[src/rtl/result_writeback.sv]
// Result writeback: buffers 6x6 PE result tiles from two ports and writes them
// row by row into accumulator memory, either overwriting or saturating-accumulating.
module result_writeback #(
  parameter int FIFO_DEPTH = 2,
  parameter int ACC_W      = 16
) (
  input  logic                          clk,
  input  logic                          reset,
  input  logic                          acc_clear_i,
  input  logic signed [5:0][5:0][11:0]  res0_tile_i,
  input  logic        [7:0]             res0_addr_i,
  input  logic                          res0_valid_i,
  input  logic signed [5:0][5:0][11:0]  res1_tile_i,
  input  logic        [7:0]             res1_addr_i,
  input  logic                          res1_valid_i,
  output logic        [10:0]            mem_addr_o,
  output logic                          mem_ren_o,
  input  logic        [6*ACC_W-1:0]     mem_rdata_i,
  output logic                          mem_wen_o,
  output logic        [6*ACC_W-1:0]     mem_wdata_o,
  output logic                          busy_o,
  output logic                          overflow_o,
  output logic        [15:0]            tile_count_o
);

  localparam int PW = (FIFO_DEPTH > 1) ? $clog2(FIFO_DEPTH) : 1;
  localparam int CW = $clog2(FIFO_DEPTH + 1);

  typedef struct packed {
    logic [5:0][5:0][11:0] tile;
    logic [7:0]            addr;
    logic                  clr;
  } entry_t;

  typedef enum logic [1:0] {IDLE, READ, WRITE} state_e;

  function automatic logic [PW-1:0] ptr_inc(input logic [PW-1:0] p);
    return (p == PW'(FIFO_DEPTH - 1)) ? '0 : p + PW'(1);
  endfunction

  entry_t                fifo_mem [2][FIFO_DEPTH];
  entry_t [1:0]          in_entry;
  entry_t [1:0]          head;
  entry_t                cur;
  logic   [1:0]          valid, push, full, empty, pop_p;
  logic   [1:0][PW-1:0]  wr_ptr_q, wr_ptr_d, rd_ptr_q, rd_ptr_d;
  logic   [1:0][CW-1:0]  cnt_q, cnt_d;
  logic                  overflow_q, overflow_d;

  state_e                state_q, state_d;
  logic   [2:0]          row_q, row_d;
  logic                  sel_q, sel_d, prio_q, prio_d, pick, pop;
  logic   [10:0]         addr_q, addr_d;
  logic                  ren_q, ren_d, wen_q, wen_d;
  logic   [15:0]         count_q, count_d;

  assign valid       = {res1_valid_i, res0_valid_i};
  assign in_entry[0] = {res0_tile_i, res0_addr_i, acc_clear_i};
  assign in_entry[1] = {res1_tile_i, res1_addr_i, acc_clear_i};

  always_comb begin
    for (int p = 0; p < 2; p++) begin
      empty[p] = (cnt_q[p] == '0);
      head[p]  = fifo_mem[p][rd_ptr_q[p]];
    end
    cur = head[sel_q];
  end

  // Fullness uses the pre-pop count, so a same-cycle pop never makes room for a push.
  always_comb begin
    overflow_d = overflow_q;
    for (int p = 0; p < 2; p++) begin
      full[p]     = (cnt_q[p] == CW'(FIFO_DEPTH));
      push[p]     = valid[p] && !full[p];
      pop_p[p]    = pop && (sel_q == 1'(p));
      if (valid[p] && full[p]) overflow_d = 1'b1;
      wr_ptr_d[p] = push[p]  ? ptr_inc(wr_ptr_q[p]) : wr_ptr_q[p];
      rd_ptr_d[p] = pop_p[p] ? ptr_inc(rd_ptr_q[p]) : rd_ptr_q[p];
      cnt_d[p]    = cnt_q[p] + CW'(push[p]) - CW'(pop_p[p]);
    end
  end

  // NOTE: payload storage has no reset; the counts and pointers alone define validity.
  always_ff @(posedge clk) begin
    for (int p = 0; p < 2; p++) begin
      if (push[p]) fifo_mem[p][wr_ptr_q[p]] <= in_entry[p];
    end
  end

  always_comb begin
    // NOTE: every comb output gets a default first so no path infers a latch.
    state_d = state_q;
    row_d   = row_q;
    sel_d   = sel_q;
    prio_d  = prio_q;
    addr_d  = addr_q;
    count_d = count_q;
    ren_d   = 1'b0;
    wen_d   = 1'b0;
    pop     = 1'b0;
    pick    = empty[prio_q] ? ~prio_q : prio_q;
    case (state_q)
      IDLE: begin
        if (!(&empty)) begin
          sel_d  = pick;
          row_d  = 3'd0;
          addr_d = {head[pick].addr, 3'd0};
          if (head[pick].clr) begin
            state_d = WRITE;
            wen_d   = 1'b1;
          end else begin
            state_d = READ;
            ren_d   = 1'b1;
          end
        end
      end
      READ: begin
        state_d = WRITE;
        wen_d   = 1'b1;
      end
      WRITE: begin
        if (row_q == 3'd5) begin
          pop     = 1'b1;
          count_d = count_q + 16'd1;
          prio_d  = ~sel_q;
          state_d = IDLE;
        end else begin
          row_d  = row_q + 3'd1;
          addr_d = {cur.addr, row_q + 3'd1};
          if (cur.clr) begin
            state_d = WRITE;
            wen_d   = 1'b1;
          end else begin
            state_d = READ;
            ren_d   = 1'b1;
          end
        end
      end
      default: state_d = IDLE;
    endcase
  end

  // Write data is combinational: read data only arrives during the WRITE cycle itself.
  logic [11:0]      elem;
  logic [ACC_W-1:0] ext, rd_elem;
  logic [ACC_W:0]   sum;

  always_comb begin
    mem_wdata_o = '0;
    elem        = '0;
    ext         = '0;
    rd_elem     = '0;
    sum         = '0;
    if (state_q == WRITE) begin
      for (int c = 0; c < 6; c++) begin
        elem    = cur.tile[row_q][c];
        ext     = {{(ACC_W-12){elem[11]}}, elem};
        rd_elem = mem_rdata_i[c*ACC_W +: ACC_W];
        sum     = {rd_elem[ACC_W-1], rd_elem} + {ext[ACC_W-1], ext};
        if (cur.clr)
          mem_wdata_o[c*ACC_W +: ACC_W] = ext;
        else if (sum[ACC_W] != sum[ACC_W-1])
          mem_wdata_o[c*ACC_W +: ACC_W] = sum[ACC_W] ? {1'b1, {(ACC_W-1){1'b0}}}
                                                     : {1'b0, {(ACC_W-1){1'b1}}};
        else
          mem_wdata_o[c*ACC_W +: ACC_W] = sum[ACC_W-1:0];
      end
    end
  end

  always_ff @(posedge clk or negedge reset) begin
    if (!reset) begin
      state_q    <= IDLE;
      row_q      <= '0;
      sel_q      <= 1'b0;
      prio_q     <= 1'b0;
      addr_q     <= '0;
      ren_q      <= 1'b0;
      wen_q      <= 1'b0;
      count_q    <= '0;
      overflow_q <= 1'b0;
      wr_ptr_q   <= '0;
      rd_ptr_q   <= '0;
      cnt_q      <= '0;
    end else begin
      state_q    <= state_d;
      row_q      <= row_d;
      sel_q      <= sel_d;
      prio_q     <= prio_d;
      addr_q     <= addr_d;
      ren_q      <= ren_d;
      wen_q      <= wen_d;
      count_q    <= count_d;
      overflow_q <= overflow_d;
      wr_ptr_q   <= wr_ptr_d;
      rd_ptr_q   <= rd_ptr_d;
      cnt_q      <= cnt_d;
    end
  end

  assign mem_addr_o   = addr_q;
  assign mem_ren_o    = ren_q;
  assign mem_wen_o    = wen_q;
  assign overflow_o   = overflow_q;
  assign tile_count_o = count_q;
  assign busy_o       = (state_q != IDLE) || !(&empty);

endmodule

[config.mk]
export PLATFORM = ihp-sg13g2
export DESIGN_NAME = result_writeback
export DESIGN_NICKNAME = d
export VERILOG_FILES = /design/src/rtl/result_writeback.sv
export SDC_FILE = /design/constraint.sdc
export NUM_CORES = 2
export LEC_CHECK = 0
export BUFFER_PORTS_ARGS = -buffer_cell sg13g2_buf_2
export CORE_MARGIN = 20
export CORE_UTILIZATION = 63
export DETAILED_ROUTE_END_ITERATION = 8
export GPL_TIMING_DRIVEN = 0
export PLACE_DENSITY = 0.94
export SLEW_MARGIN = 20
export SYNTH_ARGS = -nofsm -noshare
export SYNTH_HDL_FRONTEND = slang
export SYNTH_SLANG_ARGS = --single-unit
[constraint.sdc]
create_clock -name clk -period 7.9 [get_ports clk]
set_input_delay 0.79 -clock clk [delete_from_list [all_inputs] [get_ports clk]]
set_output_delay 0.79 -clock clk [all_outputs]
set_load 0.05 [all_outputs]
==> impl_metrics.env <==
export IMPL_min_path_type="reg -> reg"
export IMPL_clkLatencyLatePin_ns=0.46
export IMPL_initial_core_util=0.635
export IMPL_ys_types=41
export IMPL_outcome="complete, but fails checks"
export IMPL_peakVddDrop_v=0.00952
export IMPL_drt_iter0_drc=10200
export IMPL_power_leakage_nw=5350
export IMPL_fp_row_count=134
export IMPL_drtAntennaViolNets=0
export IMPL_synth_xor_area_frac=0.0100
export IMPL_die_y_um=550
export IMPL_drv_cap=0
export IMPL_fillers=7875
export IMPL_cts_root_buffer="buf_16"
export IMPL_path_clk_slew_ns=0.02
export IMPL_drt_drc_violations_left=0
export IMPL_power_frac_clock=0.194
export IMPL_grt_pass1_vias=74500
export IMPL_synth_compound_area_share=0.0473
export IMPL_worstPathArrival_ns=7.07
export IMPL_hold_ws_ns=0.275
export IMPL_hold_buffers=0
export IMPL_synthMuxAreaShare=0.303
export IMPL_p_sw_mw=15.5
export IMPL_stdcell_count=10400
export IMPL_ioPinCount=1108
export IMPL_cts_path_max_buffers=4
export IMPL_synth_comb_area_leader="multiplexers"
export IMPL_syn_cell_area_um2=164000
export IMPL_skew_ns=0.0148
export IMPL_critPathRequiredTime_ns=7.11
export IMPL_r2r_end="state_q[1]$_DFFE_PN0P_"
export IMPL_reg2reg_slack_ns=1.91
export IMPL_setup_worst_path_end_class="output pin"
export IMPL_fin_crit_ns=7.86
export IMPL_cts_sinks=1806
export IMPL_fmax_mhz=127
export IMPL_finalPower_mw=48.4
export IMPL_cts_buffers=307
export IMPL_synth_top_cells_by_count="mux2_1, dfrbpq_1, buf_1, mux4_1, a21oi_1"
export IMPL_setup_viol=0
export IMPL_fin_nets=11300
export IMPL_slowest_stage="buf_1"
export IMPL_critical_path_buf_inv_count=23
export IMPL_powerDensity_nw_per_um2=236
export IMPL_pwr_share_comb=0.375
export IMPL_dp_hpwl_um=487000
export IMPL_numPortBuffers=1051
export IMPL_post_drt_via_cell_ratio=7.64
export IMPL_ys_warn_count=1
export IMPL_path_class="reg -> out"
export IMPL_rsz0062_at_grt="false"
export IMPL_intPower_mw=32.9
export IMPL_syn_area_per_cell_um2=24.2
export IMPL_grtUsageTotal=0.260
export IMPL_drv_fanout=1
export IMPL_yosysMostFrequentCell="mux2_1"
export IMPL_min_period_over_period=0.995
export IMPL_crit_path_max_incr_delay_ns=0.39
export IMPL_syn_to_final_growth_pct=25.2
export IMPL_synth_cells=6772
export IMPL_critPathMostFrequentCell="buf_1"
export IMPL_first_pass_iters=6
export IMPL_drive_gt1_frac=0.175
export IMPL_violations="fanout limit"
export IMPL_tightestPinTransition_ns=1.11
export IMPL_synth_top_area_frac=0.540
export IMPL_dpl_cell_area_um2=189000
export IMPL_sw_frac_of_total=0.320
export IMPL_wirelength_um=636000
export IMPL_htree_levels=6
export IMPL_ys_seq_area_frac=0.540
export IMPL_overflow=0
export IMPL_yosys_top_cells_area="dfrbpq_1, mux2_1, mux4_1, buf_1, buf_8"
export IMPL_synth_area_leader_cell="dfrbpq_1"
export IMPL_crit_start="row_q[0]$_DFFE_PN0P_"
export IMPL_antenna_found_initial=27
export IMPL_critPathMaxFanout=8
export IMPL_placeableCoreArea_um2=258000
export IMPL_cpLargestDelayFamily="buffers and inverters"
export IMPL_path_depth=34
export IMPL_hp_start="tile_count_o[15]$_DFFE_PN0P_"
export IMPL_synth_seq_cells=1806
export IMPL_routedWlPerCell_um=61.4
export IMPL_vias=79200
export IMPL_cts_tree="built"
export IMPL_synthFlopType="dfrbpq_1"
export IMPL_dp_cells=10000
export IMPL_rr_startpoint="rd_ptr_q[0]$_DFFE_PN0P_"
export IMPL_reg2reg_depth=33
export IMPL_die_area_um2=302000
export IMPL_fin_tns_setup_ns=0
export IMPL_synthSimpleGateAreaFrac=0.0503
export IMPL_fin_area_um2=205000
export IMPL_maxSlewHeadroom=0.557
export IMPL_worstSetupStartpointType="flop"
export IMPL_taps=0
export IMPL_grt_max_degree=17
export IMPL_drv_slew=0
export IMPL_worst_setup_path_endpoint="mem_wdata_o[55]"
export IMPL_die_x_um=550
export IMPL_p_seq_frac=0.431
export IMPL_finalHoldViolCount=0
export IMPL_grt_pass1_wl_um=822000
export IMPL_gp_congestion=0.644
how the worst min path moves through the flow:
stage / to / slack [ns] / cells after the start
2_1_floorplan: wr_ptr_q[0]$_DFFE_PN0P_ / 0.27 / 1
3_3_place_gp: tile_count_o[15]$_DFFE_PN0P_ / 0.27 / 1
3_5_place_dp: tile_count_o[15]$_DFFE_PN0P_ / 0.27 / 1
4_1_cts: tile_count_o[15]$_DFFE_PN0P_ / 0.28 / 1
5_1_grt: tile_count_o[15]$_DFFE_PN0P_ / 0.29 / 1
6_report: tile_count_o[15]$_DFFE_PN0P_ / 0.27 / 1
power by group through the flow:
stage / clock network, mW / registers (mW) / logic [mW]
final: 9.40 / 20.8 / 18.1
after global routing: 9.54 / 20.9 / 18.5
after CTS: 9.20 / 20.6 / 17.4
after detailed placement: 0 / 20.5 / 16.9
after global placement: 0 / 20.2 / 15.8
after floorplan: 0 / 19.8 / 11.0
sequential cells by signal, indices dropped and copies added (netlist names), 2 cells and up:
register      flops
row_q             2
fifo_mem       1764
wr_ptr_q          2
mem_addr_o        9
state_q           2
tile_count_o     16
rd_ptr_q          2
cnt_q             4
per-layer routing:
metal	global-route usage	wire (µm)	vias to the layer above
Metal1	-	-	31800
Metal2	0.535	249000	38700
Metal3	0.398	266000	7888
Metal4	0.115	107000	838
Metal5	0.0133	14800	-
repair_timing:
item                       CTS  global route
pin swaps                    6             7
setup buffers                3             0
resized for setup          116            34
setup endpoints to repair  107            90
kinds of logic (layout without fill, tap and decap cells):
family | after synthesis | after routing
mux | 2452 | 2452
other cells | 1 | 1784
simple gates | 930 | 930
xor+xnor | 113 | 113
buf+inv | 747 | 2560
compound gates | 723 | 723
flops | 1806 | 1806
stage by stage:
step                setup WS (ns)   util
floorplan                    3.87      -
global placement             2.51  0.722
detailed placement          -3.07  0.733
CTS                        0.0240  0.794
global route              0.00216  0.795
finish                     0.0359  0.795
cells in the final DEF (no fill, tap or decap), types with 49 or more instances in the layout:
master and instances:
mux2_1 2192, dfrbpq_1 1806, tiehi 1764, buf_2 1174, buf_1 699, buf_16 340
mux4_1 259, nand2_1 242, a21oi_1 239, o21ai_1 181, a221oi_1 147, nor2_1 140
buf_4 138, buf_8 115, nand2b_1 102, a22oi_1 96, nand3_1 94, inv_1 90
xnor2_1 84, and2_1 69, nor3_1 60, a21o_1 49
area by class of cell:
type / instances / area [µm²] / area share
multi-input combinational: 4218 / 67300 / 0.328
sequential: 1806 / 88500 / 0.431
clock buffer: 337 / 15300 / 0.0745
clock inverter: 1 / 7.26 / 0.0000354
inverter: 93 / 512 / 0.00249
tie: 1764 / 12800 / 0.0624
buffer: 654 / 7540 / 0.0367
antenna: 20 / 109 / 0.000531
timing repair buffer: 1475 / 13000 / 0.0636
Note: power is estimated with default switching activity, not from simulation.
